`config.mk`:
```
export PLATFORM = asap7
export DESIGN_NAME = spi_pwm_config_regs_flat
export DESIGN_NICKNAME = d
export VERILOG_FILES = /design/src/rtl/spi_pwm_config_regs_if.sv /design/src/rtl/spi_pwm_config_regs.sv /design/src/flat_wrapper.sv
export SDC_FILE = /design/constraint.sdc
export NUM_CORES = 1
export LEC_CHECK = 0
export ABC_AREA = 1
export BUFFER_PORTS_ARGS = -buffer_cell BUFx2_ASAP7_75t_R
export CAP_MARGIN = 20
export CORE_AREA = 1 1 15.8 11.6
export CORNER = BC
export CTS_CLUSTER_SIZE = 20
export DETAILED_ROUTE_END_ITERATION = 10
export DIE_AREA = 0 0 16.8 12.6
export PLACE_DENSITY = 0.83
export SLEW_MARGIN = 20
export SYNTH_ARGS = -nofsm -noshare
export SYNTH_HDL_FRONTEND = slang
export SYNTH_SLANG_ARGS = --single-unit
```
`constraint.sdc`:
```
# times in ps, capacitances in fF
create_clock -name clk -period 282 [get_ports clk]
set_input_delay 56.4 -clock clk [delete_from_list [all_inputs] [get_ports clk]]
set_output_delay 56.4 -clock clk [all_outputs]
set_load 1 [all_outputs]
```
`src/rtl/spi_pwm_config_regs_if.sv`:
```
// SPI pad bundle between a bus master and the PWM configuration target.
// The target only listens: write-only, no return data and no backpressure.
interface spi_pwm_config_regs_if;
  logic sclk;
  logic copi;
  logic ncs;

  modport master (output sclk, output copi, output ncs);
  modport slave  (input  sclk, input  copi, input  ncs);
endinterface

```
`src/rtl/spi_pwm_config_regs.sv`:
```
// SPI mode-0 write-only target owning the PWM config registers; commit lands SYNC_STAGES+1 clks
// after ncs is first sampled high. No backpressure: SPI master is free-running, bad frames pulse frame_err.
module spi_pwm_config_regs #(
  parameter int SYNC_STAGES = 2,
  parameter int MAX_ADDR    = 8
) (
  input  logic                    clk,
  input  logic                    rst_n,
  spi_pwm_config_regs_if.slave    spi,
  output logic [7:0]              reg_en_out,
  output logic [7:0]              reg_en_pwm_out,
  output logic [7:0]              reg_out_3_0_pwm_chanel,
  output logic [7:0]              reg_out_7_4_pwm_chanel,
  output logic [7:0]              reg_pwm_gen_1_duty_cycle,
  output logic [7:0]              reg_pwm_gen_2_duty_cycle,
  output logic [7:0]              reg_pwm_gen_3_duty_cycle,
  output logic [7:0]              reg_pwm_gen_4_duty_cycle,
  output logic [3:0]              reg_pwm_frequency_divider,
  output logic                    cfg_update,
  output logic                    frame_err
);

  localparam logic [6:0] MAX_A = 7'(MAX_ADDR);

  typedef struct packed {
    logic [7:0] en_out;
    logic [7:0] en_pwm;
    logic [7:0] chan_3_0;
    logic [7:0] chan_7_4;
    logic [7:0] duty1;
    logic [7:0] duty2;
    logic [7:0] duty3;
    logic [7:0] duty4;
    logic [3:0] freq_div;
  } cfg_t;

  typedef enum logic {IDLE, SHIFT} state_t;

  cfg_t                   cfg;
  state_t                 state;
  logic [SYNC_STAGES-1:0] sclk_sync, copi_sync, ncs_sync;
  logic                   sclk_hist, ncs_hist;
  logic [15:0]            shift_q, shift_nxt;
  logic [4:0]             cnt_q, cnt_nxt;
  logic                   sclk_s, copi_s, ncs_s;
  logic                   sclk_rise, ncs_fall, ncs_rise;
  logic                   frame_ok;

  // Idle pad levels: clock low, chip select released.
  always_ff @(posedge clk or negedge rst_n) begin
    if (!rst_n) begin
      sclk_sync <= '0;
      copi_sync <= '0;
      ncs_sync  <= '1;
      sclk_hist <= 1'b0;
      ncs_hist  <= 1'b1;
    end else begin
      sclk_sync <= {sclk_sync[SYNC_STAGES-2:0], spi.sclk};
      copi_sync <= {copi_sync[SYNC_STAGES-2:0], spi.copi};
      ncs_sync  <= {ncs_sync[SYNC_STAGES-2:0], spi.ncs};
      sclk_hist <= sclk_sync[SYNC_STAGES-1];
      ncs_hist  <= ncs_sync[SYNC_STAGES-1];
    end
  end

  assign sclk_s    = sclk_sync[SYNC_STAGES-1];
  assign copi_s    = copi_sync[SYNC_STAGES-1];
  assign ncs_s     = ncs_sync[SYNC_STAGES-1];
  assign sclk_rise = sclk_s & ~sclk_hist;
  assign ncs_fall  = ~ncs_s & ncs_hist;
  assign ncs_rise  = ncs_s & ~ncs_hist;

  // A bit arriving in the same sample as ncs release still belongs to the frame being judged.
  always_comb begin
    shift_nxt = shift_q;
    cnt_nxt   = cnt_q;
    if (sclk_rise) begin
      shift_nxt = {shift_q[14:0], copi_s};
      if (cnt_q != 5'd17) cnt_nxt = cnt_q + 5'd1;
    end
  end

  assign frame_ok = (cnt_nxt == 5'd16) && shift_nxt[15] && (shift_nxt[14:8] <= MAX_A);

  always_ff @(posedge clk or negedge rst_n) begin
    if (!rst_n) begin
      state      <= IDLE;
      shift_q    <= '0;
      cnt_q      <= '0;
      cfg        <= '0;
      cfg_update <= 1'b0;
      frame_err  <= 1'b0;
    end else begin
      cfg_update <= 1'b0;
      frame_err  <= 1'b0;
      case (state)
        IDLE: begin
          if (ncs_fall) begin
            state   <= SHIFT;
            shift_q <= '0;
            cnt_q   <= '0;
          end
        end
        SHIFT: begin
          shift_q <= shift_nxt;
          cnt_q   <= cnt_nxt;
          if (ncs_rise) begin
            state <= IDLE;
            if (frame_ok) begin
              cfg_update <= 1'b1;
              case (shift_nxt[14:8])
                7'h00:   cfg.en_out   <= shift_nxt[7:0];
                7'h01:   cfg.en_pwm   <= shift_nxt[7:0];
                7'h02:   cfg.chan_3_0 <= shift_nxt[7:0];
                7'h03:   cfg.chan_7_4 <= shift_nxt[7:0];
                7'h04:   cfg.duty1    <= shift_nxt[7:0];
                7'h05:   cfg.duty2    <= shift_nxt[7:0];
                7'h06:   cfg.duty3    <= shift_nxt[7:0];
                7'h07:   cfg.duty4    <= shift_nxt[7:0];
                7'h08:   cfg.freq_div <= shift_nxt[3:0];
                default: ;
              endcase
            end else begin
              frame_err <= 1'b1;
            end
          end
        end
        default: state <= IDLE;
      endcase
    end
  end

  assign reg_en_out                = cfg.en_out;
  assign reg_en_pwm_out            = cfg.en_pwm;
  assign reg_out_3_0_pwm_chanel    = cfg.chan_3_0;
  assign reg_out_7_4_pwm_chanel    = cfg.chan_7_4;
  assign reg_pwm_gen_1_duty_cycle  = cfg.duty1;
  assign reg_pwm_gen_2_duty_cycle  = cfg.duty2;
  assign reg_pwm_gen_3_duty_cycle  = cfg.duty3;
  assign reg_pwm_gen_4_duty_cycle  = cfg.duty4;
  assign reg_pwm_frequency_divider = cfg.freq_div;

endmodule
```
`src/flat_wrapper.sv`:
```
// flat-port wrapper written by rule: the top's interface ports become plain ports
module spi_pwm_config_regs_flat 
#(
  parameter int SYNC_STAGES = 2,
  parameter int MAX_ADDR    = 8
)
  (clk, rst_n, reg_en_out, reg_en_pwm_out, reg_out_3_0_pwm_chanel, reg_out_7_4_pwm_chanel, reg_pwm_gen_1_duty_cycle, reg_pwm_gen_2_duty_cycle, reg_pwm_gen_3_duty_cycle, reg_pwm_gen_4_duty_cycle, reg_pwm_frequency_divider, cfg_update, frame_err, spi_sclk, spi_copi, spi_ncs);
  spi_pwm_config_regs_if spi_i ();
  input  logic clk;
  input  logic rst_n;
  output logic [7:0] reg_en_out;
  output logic [7:0] reg_en_pwm_out;
  output logic [7:0] reg_out_3_0_pwm_chanel;
  output logic [7:0] reg_out_7_4_pwm_chanel;
  output logic [7:0] reg_pwm_gen_1_duty_cycle;
  output logic [7:0] reg_pwm_gen_2_duty_cycle;
  output logic [7:0] reg_pwm_gen_3_duty_cycle;
  output logic [7:0] reg_pwm_gen_4_duty_cycle;
  output logic [3:0] reg_pwm_frequency_divider;
  output logic cfg_update;
  output logic frame_err;
  input wire logic [$bits(spi_i.sclk)-1:0] spi_sclk;
  input wire logic [$bits(spi_i.copi)-1:0] spi_copi;
  input wire logic [$bits(spi_i.ncs)-1:0] spi_ncs;
  assign spi_i.sclk = spi_sclk;
  assign spi_i.copi = spi_copi;
  assign spi_i.ncs = spi_ncs;
  spi_pwm_config_regs #(.SYNC_STAGES(SYNC_STAGES), .MAX_ADDR(MAX_ADDR)) u_core (.clk(clk), .rst_n(rst_n), .spi(spi_i), .reg_en_out(reg_en_out), .reg_en_pwm_out(reg_en_pwm_out), .reg_out_3_0_pwm_chanel(reg_out_3_0_pwm_chanel), .reg_out_7_4_pwm_chanel(reg_out_7_4_pwm_chanel), .reg_pwm_gen_1_duty_cycle(reg_pwm_gen_1_duty_cycle), .reg_pwm_gen_2_duty_cycle(reg_pwm_gen_2_duty_cycle), .reg_pwm_gen_3_duty_cycle(reg_pwm_gen_3_duty_cycle), .reg_pwm_gen_4_duty_cycle(reg_pwm_gen_4_duty_cycle), .reg_pwm_frequency_divider(reg_pwm_frequency_divider), .cfg_update(cfg_update), .frame_err(frame_err));
endmodule
```
# [Yosys cells after proc, flatten, opt, wreduce, memory -nomap -nowiden]
# Index checks and enable logic that the tools add are counted.
[totals] input_bits=5 register_bits=100
[op_classes] n_reduce_logical=12 n_mux=16 bitwise=7 n_lt_le_gt_ge=1 eq_ne=11 n_addsub=1
[ops] operator="$reduce_and 4->1" n=9
[ops] operator="$mux 16" n=2
[ops] operator="$pmux 16 s2" n=1
[ops] operator="$eq 7x3->1 const B" n=4
[ops] operator="$mux 5" n=3
[ops] operator="$eq 7x2->1 const B" n=2
[ops] operator="$pmux 5 s2" n=1
[ops] operator="$mux 1" n=8
[ops] operator="$eq 7x1->1 const B" n=1
[ops] operator="$eq 7x4->1 const B" n=1
[ops] operator="$le 7x4->1 const B" n=1
[ops] operator="$logic_not 7->1" n=1
[ops] operator="$add 5x1->5 const B" n=1
[ops] operator="$eq 5x5->1 const B" n=1
[ops] operator="$ne 5x5->1 const B" n=1
[ops] operator="$not 1->1" n=4
[ops] operator="$and 1x1->1" n=3
[ops] operator="$logic_and 1x1->1" n=2
[ops] operator="$ne 2x1->1 const B" n=1
[ops] operator="$pmux 1 s2" n=1

# [Longest topological paths before layout]
# Gate-level depths: netlist of run 1.
[logic_depth] depth_word=9 depth_mapped=14

# [Worst setup path before layout of run 1]
# No wires, ideal clock.
[synth_path] path_kind="reg2reg" start="register u_core.sclk_hist" end="register u_core.cfg, in the netlist u_core.reg_en_out[0]" path_slack_ps=19.7 synth_period_minus_slack_ps=262.3 t_arrival_ps=247.2 path_stages_with_launch=13 path_buffers=2 t_required_ps=266.9 path_cell_list="DFFASRHQNx1 > INVx1 > NOR2x1 > NAND3x1 > XOR2x2 > NOR2x1 > INVx1 > NOR2x1 > NAND3x1 > BUFx3 > BUFx6f > OAI21x1 > NAND2x1"
[synth_between] elab_chain_cells=7 elab_cells_between_ends=10 cone_classes="order compare: 1; eq/ne: 1; mux: 2; bitwise: 2; reduce/logical: 4"
[synth_lines] item="from (decl)" line="spi_pwm_config_regs.sv:42" text="logic sclk_hist, ncs_hist;"
[synth_lines] item="from (signal assigned)" line="spi_pwm_config_regs.sv:61" text="sclk_hist <= sclk_sync[SYNC_STAGES-1];"
[synth_lines] item="$not 1->1 *" line="spi_pwm_config_regs.sv:69" text="assign sclk_rise = sclk_s & ~sclk_hist;"
[synth_lines] item="$and 1x1->1 *" line="spi_pwm_config_regs.sv:69"
[synth_lines] item="branches (longest 5 deep; another with $le 7x4->1)"
[synth_lines] item="to (decl)" line="spi_pwm_config_regs.sv:39" text="cfg_t cfg;"
# Mark *: on every way between the ends.
# A chain may end at the register's enable or synchronous reset.

# [Final worst setup path of run 1]
[layout_path] start="register u_core.sclk_sync[1]" end="register u_core.cfg, in the netlist u_core.reg_pwm_gen_2_duty_cycle[7]"
[layout_between] elab_chain_cells=6 elab_cells_between_ends=9 cone_classes="order compare: 1; eq/ne: 2; mux: 2; bitwise: 1; reduce/logical: 3"
[layout_lines] item="from (decl)" line="spi_pwm_config_regs.sv:41" text="logic [SYNC_STAGES-1:0] sclk_sync, copi_sync, ncs_sync;"
[layout_lines] item="from (signal assigned)" line="spi_pwm_config_regs.sv:58" text="sclk_sync <= {sclk_sync[SYNC_STAGES-2:0], spi.sclk};"
[layout_lines] item="$and 1x1->1 *" line="spi_pwm_config_regs.sv:69"
[layout_lines] item="branches (longest 5 deep; another with $le 7x4->1)"
# Marked as above.

==> key figures, run 1 <==
Clocking
  – Cts bufs inserted: 9
  – H-tree depth: 3
  – Root Driver: BUFx4
  – Clock Sinks: 100
  – CTS tree: done
  – Reg clk slew, reported paths: 22 ps
  – Clock tree buffer depth: 2
  – Clock latency at the later pin of the worst-skew pair: 49 ps

Global routing
  – Vias in the first global route: 4975
  – Global Route Usage Sum: 0.08980
  – First-pass GRT wire length: 2.496 mm
  – Grt total ovfl: 0
  – Largest net degree at the start of global routing: 47

Routing
  – # DRC: 0
  – Highest Signal Layer: M5
  – DRT M2 WL: 607 um
  – Drt wl/cell: 1.923 um
  – Antenna-violating nets left: 0
  – First DRT Iteration DRCs: 143
  – Via density: 6.667
  – M3 WL post-DR: 784 um
  – DRT Wirelength: 1.581 mm
  – First-pass DRT Iterations: 4
  – WL M4: 161 um
  – Via Count: 5480

Setup path
  – Crit path kind: reg -> reg
  – Reg2reg end: u_core.reg_pwm_gen_2_duty_cycle[7]
  – R2R cell count: 11
  – CP max FO: 24
  – WP data required: 317 ps
  – Element type at the critical path end: register
  – Type of origin of the critical path: register
  – Reg-to-Reg Start: u_core.sclk_sync[1]
  – FF-to-FF setup slack: 11 ps
  – Critical path data arrival time: 306 ps

Yosys
  – Ys async rst share: 1.000
  – Yosys cell types: 23
  – Yosys top cell area share: 0.4610
  – Avg Inst Size Synth: 0.1466 um^2
  – Synth top area cells: DFFASRHQNx1 46%, NAND3x1 14%, OAI21x1 11%, NAND2x1 8.9%, INVx1 6.1%
  – Yosys Warn Count: 1
  – #FFs+latches synth: 100
  – Post-synthesis cell count: 561
  – Top_reg_cell synth: DFFASRHQNx1
  – Area of the mapped netlist: 82.23 um^2
  – Cell type with the largest total area after synthesis: DFFASRHQNx1
  – Post-synthesis sequential area ratio: 0.4610

STA
  – Layout Skew: 3.925 ps
  – Fin crit period: 270.7 ps
  – Worst slew margin: 0.6277
  – Hold Vio Cnt, Final: 0
  – Worst-margin pin slew: 119.1 ps
  – RSZ-0062 raised after global routing: no
  – FMAX: 3694 MHz
  – Final Max Tran Viols: 0
  – # setup viols final: 0
  – Period utilization: 0.9599
  – Final setup TNS: 0 ps

Run
  – Max-cap viol count: 0

Place
  – I/O Buffers: 74
  – DP HPWL: 1.135 mm
  – Routability cong.: 0.5764

Die
  – Core box area: 151.3 um^2
  – Die ar.: 211.7 um^2
  – Starting Density: 0.5437
  – Chip Height: 12.60 um
  – Site Rows: 38
  – Die Width: 16.80 um
  – I/O pin count: 75

Cells and area
  – Fill cells: 761
  – Antenna Cells: 0
  – Area Growth Syn to Fin: 17.45%
  – Leading cell types in the layout, fill and taps excluded: 114 x INVx1, 100 x DFFASRHQNx1, 100 x TIEHIx1
  – Ratio of cells with drive above 1 in the final layout: 0.1903
  – Final nets: 746
  – Commonest non-fill, non-tap cell in the layout: INVx1

Power
  – Worst VDD drop: 3.438 mV
  – PwrDens: 9374 nW/um^2
  – Pwr Total: 905.3 uW
  – Leak: 46.35 nW

Status
  – Status: finished clean

Worst hold path
  – Worst hold endpoint: u_core.copi_sync[0]
  – Hold crit path type: in -> reg
  – Hold Path Depth: 1
  – Hold_sp: spi_copi
-- power by group --
group / internal, mW / total (mW) / switching, mW
clock network: 0.168 / 0.344 / 0.176
logic: 0.0547 / 0.214 / 0.159
registers: 0.330 / 0.347 / 0.0164
total: 0.553 / 0.905 / 0.352
-- registers in the layout, summed over array words and instances, names as in the netlist, 2 cells and up --
name,flops
u_core.cnt_q,5
u_core.copi_sync,2
u_core.ncs_sync,2
u_core.reg_en_out,8
u_core.reg_en_pwm_out,8
u_core.reg_out_3_0_pwm_chanel,8
u_core.reg_out_7_4_pwm_chanel,8
u_core.reg_pwm_frequency_divider,4
u_core.reg_pwm_gen_1_duty_cycle,8
u_core.reg_pwm_gen_2_duty_cycle,8
u_core.reg_pwm_gen_3_duty_cycle,8
u_core.reg_pwm_gen_4_duty_cycle,8
u_core.sclk_sync,2
u_core.shift_q,16
-- Yosys cell counts (3+ instances only) --
library cell / count
BUFx6f: 5
OAI22x1: 4
DFFASRHQNx1: 100
AO22x1: 15
AO21x1: 9
AND3x1: 3
NOR2x1: 19
BUFx3: 13
INVx1: 114
OA21x2: 4
NOR3x1: 5
BUFx2: 19
NAND3x1: 72
OAI21x1: 76
NAND2x1: 84
AND2x2: 10
-- metrics by stage --
step | cell area [um^2] | util | setup WS, ps | std cells | hold slack (ps)
3_5_place_dp | 93.22 | 0.6163 | 6.491 | 793 | 31.10
4_1_cts | 95.24 | 0.6297 | 1.841 | 809 | 2.489
6_report | 96.58 | 0.6385 | 11.30 | 822 | 4.042
2_1_floorplan | 86.56 | - | 19.71 | 660 | 30.61
3_3_place_gp | 93.22 | 0.6163 | 14.33 | 793 | 31.06
5_1_grt | 96.58 | 0.6385 | 4.178 | 822 | 1.499
-- cells by family after synthesis --
family | Yosys count | synth area share
other | 1 | 0.0005319
and+or+nand+nor | 195 | 0.2766
buffers and inverters | 152 | 0.1009
xor gates and xnor gates | 1 | 0.001950
AOI/OAI and AO/OA | 112 | 0.1590
DFF | 100 | 0.4610
-- worst max-delay path, stage by stage (launching register included) --
cell,delay (ps)
DFFASRHQNx1,53
INVx2,16
NAND2x1,21
BUFx3,20
OAI21x1,19
OAI21x1,18
NAND2x1,14
NOR2x1,14
NAND3x2,16
BUFx6f,22
OAI21x1,13
NAND2x1,12
-- worst max-delay path by stage --
stage | start | to | slack [ps] | depth (start not counted)
after floorplan | u_core.sclk_hist | u_core.reg_en_out[0] | 20 | 12
after global placement | u_core.sclk_sync[1] | u_core.reg_out_3_0_pwm_chanel[2] | 14 | 12
after detailed placement | u_core.sclk_sync[1] | u_core.reg_en_pwm_out[7] | 6 | 12
after global routing | u_core.sclk_sync[1] | u_core.reg_out_7_4_pwm_chanel[0] | 4 | 11
after CTS | u_core.sclk_sync[1] | u_core.reg_en_pwm_out[7] | 2 | 12
final | u_core.sclk_sync[1] | u_core.reg_pwm_gen_2_duty_cycle[7] | 11 | 11
-- cell type report --
| cell class | instances | area [um^2] | area share |
|---|---|---|---|
| repair buffers | 106 | 8.631 | 0.08937 |
| flip-flops and latches | 100 | 37.91 | 0.3925 |
| clock inverters | 2 | 0.1604 | 0.001661 |
| multi-input cells | 309 | 36.39 | 0.3768 |
| inverters | 115 | 5.045 | 0.05223 |
| tie cells | 100 | 4.374 | 0.04529 |
| well taps | 76 | 2.216 | 0.02295 |
| clock buffers | 14 | 1.852 | 0.01917 |
-- layer usage --
layer  GRT usage  up-vias
M7             0        -
M1             -     2009
M3        0.1739      354
M2        0.2249     3079
M4       0.02590       38
M6             0        0
M5       0.01666        0
-- what timing repair did --
item | 4_1_cts | 5_1_grt
setup buffers | 0 | 12
gates resized for setup | 0 | 3
endpoints found under the setup margin | 0 | 68
hold buffers | 0 | 0
(Power assumes the default switching activity.)
==> inputs of run 2 (changes only) <==
ABC_AREA = 0   (was 1)
CORE_AREA = 1 1 15.2 11.2   (was 1 1 15.8 11.6)
DIE_AREA = 0 0 16.2 12.2   (was 0 0 16.8 12.6)
==> key figures, run 2 <==
Status
  – Status: finished clean

Yosys
  – Post-synthesis cell count: 491 (-12%)
  – #FFs+latches synth: 100 (unchanged)
  – Post-synthesis compound-gate area fraction: 0.2398 (+0.08073)
  – Yosys Warn Count: 1 (unchanged)
  – Avg Inst Size Synth: 0.1538 um^2 (+4.9%)
  – Simple-Gate Fraction of Synth Area: 0.1548 (-0.1218)
  – Yosys top cell area share: 0.5019 (+0.04094)
  – Yosys cell types: 34 (+48%)
  – Ys async rst share: 1.000 (unchanged)
  – Post-synth top cells: 100 x DFFASRHQNx1, 86 x INVx1, 71 x AOI21x1
  – Top_reg_cell synth: DFFASRHQNx1
  – Largest family of logic cells by synthesized area: compound AO/OA/AOI/OAI gates
  – Most common cell in the netlist: DFFASRHQNx1
  – Synth top area cells: DFFASRHQNx1 50%, AOI21x1 11%, AND4x1 6.9%, INVx1 5.0%, BUFx2 3.6%
  – Area of the mapped netlist: 75.52 um^2 (-8.2%)
  – Xor and xnor area share after synthesis: 0.006371 (+0.004420)
  – Adder-Cell Fraction of Synth Area: 0.001737 (+0.001737)
  – Cell type with the largest total area after synthesis: DFFASRHQNx1
  – Post-synthesis sequential area ratio: 0.5019 (+0.04094)

Power
  – Pwr Total: 981.3 uW (+8.4%)
  – Leak: 38.01 nW (-18%)
  – PwrDens: 11100 nW/um^2 (+18%)
  – Worst VDD drop: 4.877 mV (+42%)

STA
  – RSZ-0062 raised after global routing: no
  – Worst slew margin: 0.5863 (-0.04137)
  – Worst-margin pin slew: 132.4 ps (+13.24 ps)
  – Worst setup margin: 7.083 ps (-4.218 ps)
  – # setup viols final: 0 (unchanged)
  – Hold_ws: 2.335 ps (-1.707 ps)
  – Hold Vio Cnt, Final: 0 (unchanged)
  – Final setup TNS: 0 ps (unchanged)
  – Fin crit period: 274.9 ps (+4.218 ps)
  – Period utilization: 0.9749 (+0.01496)
  – Layout Skew: 4.039 ps (+0.1144 ps)
  – FMAX: 3637 MHz (-1.5%)
  – Final Max Tran Viols: 0 (unchanged)

Routing
  – Via density: 7.552 (+13%)
  – First DRT Iteration DRCs: 234 (+64%)
  – First-pass DRT Iterations: 4 (unchanged)
  – # DRC: 0 (unchanged)
  – Drt wl/cell: 2.162 um (+12%)
  – DRT Wirelength: 1.565 mm (-1.0%)
  – Via Count: 5468 (-0.22%)
  – Antenna-violating nets left: 0 (unchanged)

Global routing
  – First-pass GRT wire length: 2.490 mm (-0.24%)
  – Largest net degree at the start of global routing: 75 (+60%)
  – Vias in the first global route: 4724 (-5.0%)
  – Grt total ovfl: 0 (unchanged)
  – Global Route Usage Sum: 0.09706 (+0.007263)

Die
  – Die ar.: 197.6 um^2 (-6.6%)
  – I/O pin count: 75 (unchanged)
  – Site Rows: 37 (-2.6%)
  – Core box area: 141.3 um^2 (-6.6%)
  – Starting Density: 0.5343 (-0.009319)
  – Chip Height: 12.20 um (-3.2%)
  – Die Width: 16.20 um (-3.6%)

Place
  – DP HPWL: 1.121 mm (-1.2%)
  – I/O Buffers: 74 (unchanged)
  – Routability cong.: 0.5986 (+3.9%)
  – Pre-CTS setup slack: 28.81 ps (+22.32 ps)
  – Placed cell area: 86.23 um^2 (-7.5%)
  – Placed insts: 708 (-11%)

Clocking
  – CTS tree: done
  – Cts bufs inserted: 9 (unchanged)
  – Clock tree buffer depth: 2 (unchanged)
  – H-tree depth: 3 (unchanged)
  – Reg clk slew, reported paths: 23 ps (about the same)
  – CTS Hold Bufs: 0 (unchanged)
  – Clock Sinks: 100 (unchanged)
  – Clock latency at the later pin of the worst-skew pair: 51 ps (+2 ps)
  – Root Driver: BUFx4

Cells and area
  – Final nets: 650 (-13%)
  – Design Area, Final: 88.38 um^2 (-8.5%)
  – Ratio of cells with drive above 1 in the final layout: 0.2138 (+0.02350)
  – Fill cells: 683 (-10%)
  – Leading cell types in the layout, fill and taps excluded: 100 x DFFASRHQNx1, 100 x TIEHIx1, 86 x INVx1
  – Non-filler cells, final: 724 (-12%)
  – Area Growth Syn to Fin: 17.03%
  – Utilization after layout: 0.6253 (-0.01318)
  – Antenna Cells: 0 (unchanged)
  – Top reg by flops: u_core.shift_q
  – Largest register FFs: 16 (unchanged)

Setup path
  – Critical path data arrival time: 320 ps (+14 ps)
  – WP data required: 328 ps (+10 ps)
  – Crit path kind: reg -> reg
  – CP max FO: 62 (+160%)
  – Type of origin of the critical path: register
  – Element type at the critical path end: register

Worst hold path
  – Hold crit path type: in -> reg

Run
  – Max-cap viol count: 0 (unchanged)
[run 2: cell families after synthesis]
kind of cell,Yosys count
xor+xnor,3
fa+ha+maj,1
other cells,1
compound gates,143
buf+inv,130
simple gates,113
flops,100
[run 2: where the power goes]
group | internal [mW] | total [mW] | switching, mW | leakage, nW
sequential | 0.352 | 0.384 | 0.0317 | 10.3
clock | 0.116 | 0.310 | 0.194 | 1.32
combinational | 0.0896 | 0.288 | 0.198 | 26.4
total | 0.557 | 0.981 | 0.424 | 38.0
[run 2: timing repair]
item,CTS,global route
resized for setup,0,2
setup buffers,0,0
endpoints found under the setup margin,0,14
[run 2: critical path, cell delays in order (launching register included)]
cell	delay [ps]
DFFASRHQNx1	48
BUFx3	30
AND3x1	23
AOI21x1	21
AOI221x1	30
BUFx24	30
NAND3x2	45
AOI21x1	11
[run 2: area by class of cell]
type | instances | area, um^2 | share of cell area
sequential | 100 | 37.91 | 0.4289
inverter | 88 | 3.878 | 0.04388
multi-input combinational | 260 | 30.68 | 0.3471
clock buffer | 10 | 1.152 | 0.01303
tap | 74 | 2.158 | 0.02441
tie | 100 | 4.374 | 0.04949
clock inverter | 6 | 0.7436 | 0.008413
timing repair buffer | 86 | 7.494 | 0.08479
[run 2: path summary, 6_finish.rpt]
check                                     from                            endpoint  slack, ps  depth (start not counted)
setup / recovery              u_core.sclk_hist  u_core.reg_pwm_gen_2_duty_cycle[6]          7                          7
hold reg to reg            u_core.sclk_sync[0]                 u_core.sclk_sync[1]         31                          1
hold / removal                         spi_ncs                  u_core.ncs_sync[0]          2                          1
max in group asynchronous                rst_n                u_core.reg_en_out[1]        171                          2
min in group asynchronous                rst_n                  u_core.shift_q[14]         16                          1
setup reg to reg              u_core.sclk_hist  u_core.reg_pwm_gen_2_duty_cycle[6]          7                          7
[run 2: per-layer routing]
layer	track usage	vias up	wire [um]
M1	-	1907	-
M2	0.2510	2968	549
M3	0.1841	544	754
M4	0.02773	49	233
M5	0.01546	0	29
M6	0	0	0
M7	0	-	0
==> inputs of run 3 (changes only) <==
CTS_CLUSTER_DIAMETER = 20   (was default)
clock period = 310 ps   (was 282 ps; I/O delays follow)
==> key figures, run 3 (synthesized netlist as in run 2, its figures left out) <==
Status
  – Status: finished clean

Cells and area
  – Final nets: 650 (unchanged)
  – Area Growth Syn to Fin: 15.62%
  – Largest register FFs: 16 (unchanged)
  – Non-filler cells, final: 724 (unchanged)
  – Fill cells: 689 (+0.88%)
  – Top reg by flops: u_core.shift_q
  – Design Area, Final: 87.32 um^2 (-1.2%)
  – Ratio of cells with drive above 1 in the final layout: 0.2108 (-0.003077)
  – Leading cell types in the layout, fill and taps excluded: 100 x DFFASRHQNx1, 100 x TIEHIx1, 86 x INVx1
  – Antenna Cells: 0 (unchanged)
  – Utilization after layout: 0.6178 (-0.007530)

Clocking
  – Cts bufs inserted: 9 (unchanged)
  – Clock tree buffer depth: 2 (unchanged)
  – Clock latency at the later pin of the worst-skew pair: 49 ps (about the same)
  – Reg clk slew, reported paths: 21 ps (about the same)
  – Gates resized, CTS repair: 0 (unchanged)
  – Post-CTS setup buffer count: 0 (unchanged)
  – Clock Sinks: 100 (unchanged)
  – CTS tree: done
  – CTS Hold Bufs: 0 (unchanged)
  – H-tree depth: 3 (unchanged)
  – Root Driver: BUFx4

Global routing
  – First-pass GRT wire length: 2.465 mm (-1.0%)
  – M2 Use GR: 0.2430 (-0.008051)
  – Grt total ovfl: 0 (unchanged)
  – Global routing usage on M4: 0.02872 (+0.0009905)
  – GRT M3 Usage: 0.1816 (-0.002475)
  – Largest net degree at the start of global routing: 56 (-25%)
  – Global Route Usage Sum: 0.09539 (-0.001671)
  – GRT Max-Usage Layer: M2
  – Vias in the first global route: 4829 (+2.2%)

Worst hold path
  – Hold_sp: spi_copi
  – Hold Path Depth: 1 (unchanged)
  – Worst hold endpoint: u_core.copi_sync[0]
  – Hold crit path type: in -> reg

Routing
  – Via density: 7.483 (-0.91%)
  – First-pass DRT Iterations: 4 (unchanged)
  – First DRT Iteration DRCs: 195 (-17%)
  – DRT Wirelength: 1.540 mm (-1.6%)
  – Antenna-violating nets left: 0 (unchanged)
  – Via Count: 5418 (-0.91%)
  – # DRC: 0 (unchanged)
  – Drt wl/cell: 2.127 um (-1.6%)

STA
  – Worst-margin pin slew: 123.0 ps (-9.422 ps)
  – Final setup TNS: 0 ps (unchanged)
  – FMAX: 3703 MHz (+1.8%)
  – RSZ-0062 raised after global routing: no
  – Hold_ws: 9.458 ps (+7.123 ps)
  – Layout Skew: 3.654 ps (-0.3858 ps)
  – Worst setup margin: 39.93 ps (+32.85 ps)
  – Worst slew margin: 0.6157 (+0.02944)
  – # setup viols final: 0 (unchanged)
  – Final Max Tran Viols: 0 (unchanged)
  – Fin crit period: 270.1 ps (-4.847 ps)
  – Period utilization: 0.8712 (-0.1037)
  – Hold Vio Cnt, Final: 0 (unchanged)

Place
  – Placed insts: 708 (unchanged)
  – Placed cell area: 85.35 um^2 (-1.0%)
  – I/O Buffers: 74 (unchanged)
  – DP HPWL: 1.117 mm (-0.43%)
  – Routability cong.: 0.6303 (+5.3%)
  – Pre-CTS setup slack: 54.75 ps (+25.95 ps)

Die
  – Die Width: 16.20 um (unchanged)
  – Core box area: 141.3 um^2 (unchanged)
  – Starting Density: 0.5343 (unchanged)
  – I/O pin count: 75 (unchanged)
  – Site Rows: 37 (unchanged)
  – Die ar.: 197.6 um^2 (unchanged)
  – Chip Height: 12.20 um (unchanged)

Setup path
  – WP data required: 345 ps (+17 ps)
  – Crit path kind: reg -> reg
  – CP max FO: 53 (-15%)
  – Type of origin of the critical path: register
  – FF-to-FF setup slack: 40 ps (+33 ps)
  – Critical path data arrival time: 305 ps (-16 ps)
  – R2R cell count: 7 (unchanged)
  – Reg-to-Reg Start: u_core.cnt_q[1]
  – Reg2reg end: u_core.reg_pwm_gen_4_duty_cycle[7]
  – Element type at the critical path end: register

Power
  – Sequential power share: 0.386 (-0.005)
  – Leak: 36.82 nW (-3.1%)
  – Worst VDD drop: 4.044 mV (-17%)
  – Clock power share: 0.342 (+0.026)
  – Switching power: 363.4 uW (-14%)
  – Comb power frac: 0.272 (-0.021)
  – Switching share of power: 0.4026 (-0.02941)
  – Int Power: 539.2 uW (-3.2%)
  – PwrDens: 10340 nW/um^2 (-6.9%)
  – Pwr Total: 902.7 uW (-8.0%)

Run
  – Max-cap viol count: 0 (unchanged)
==> run 3: layout make-up <==
class / instances / area [um^2] / share of cell area
sequential: 100 / 37.91 / 0.4341
multi-input combinational: 260 / 30.41 / 0.3483
timing repair buffer: 86 / 6.619 / 0.07581
tie: 100 / 4.374 / 0.05009
inverter: 88 / 3.878 / 0.04441
tap: 74 / 2.158 / 0.02471
clock buffer: 14 / 1.808 / 0.02070
clock inverter: 2 / 0.1604 / 0.001837
==> run 3: critical path: stages (launching register included) <==
cell and delay (ps):
DFFASRHQNx1 58, OR3x1 26, OR4x1 27, XNOR2x2 25, AND3x1 21, BUFx6f 23, NAND3x2 29, AOI21x1 15
==> run 3: how the worst max path moves through the flow <==
stage,start,end,cells after the start
2_1_floorplan,u_core.cnt_q[1],u_core.reg_en_pwm_out[0],8
3_5_place_dp,u_core.cnt_q[1],u_core.reg_pwm_gen_2_duty_cycle[1],7
3_3_place_gp,u_core.cnt_q[1],u_core.reg_out_3_0_pwm_chanel[1],7
5_1_grt,u_core.cnt_q[1],u_core.reg_pwm_gen_2_duty_cycle[1],7
4_1_cts,u_core.cnt_q[1],u_core.reg_pwm_gen_2_duty_cycle[1],7
6_report,u_core.cnt_q[1],u_core.reg_pwm_gen_4_duty_cycle[7],7
==> run 3: routing by layer <==
metal	vias up	wire length (um)
M3	474	735
M5	0	27
M1	1909	-
M7	-	0
M6	0	0
M4	45	207
M2	2990	570
==> run 3: power by group through the flow <==
stage | Sequential [mW] | Clock, mW | Combinational [mW]
final | 0.348 | 0.308 | 0.246
after global routing | 0.350 | 0.326 | 0.255
after CTS | 0.348 | 0.311 | 0.242
after detailed placement | 0.357 | 0 | 0.241
after global placement | 0.357 | 0 | 0.238
after floorplan | 0.352 | 0 | 0.225
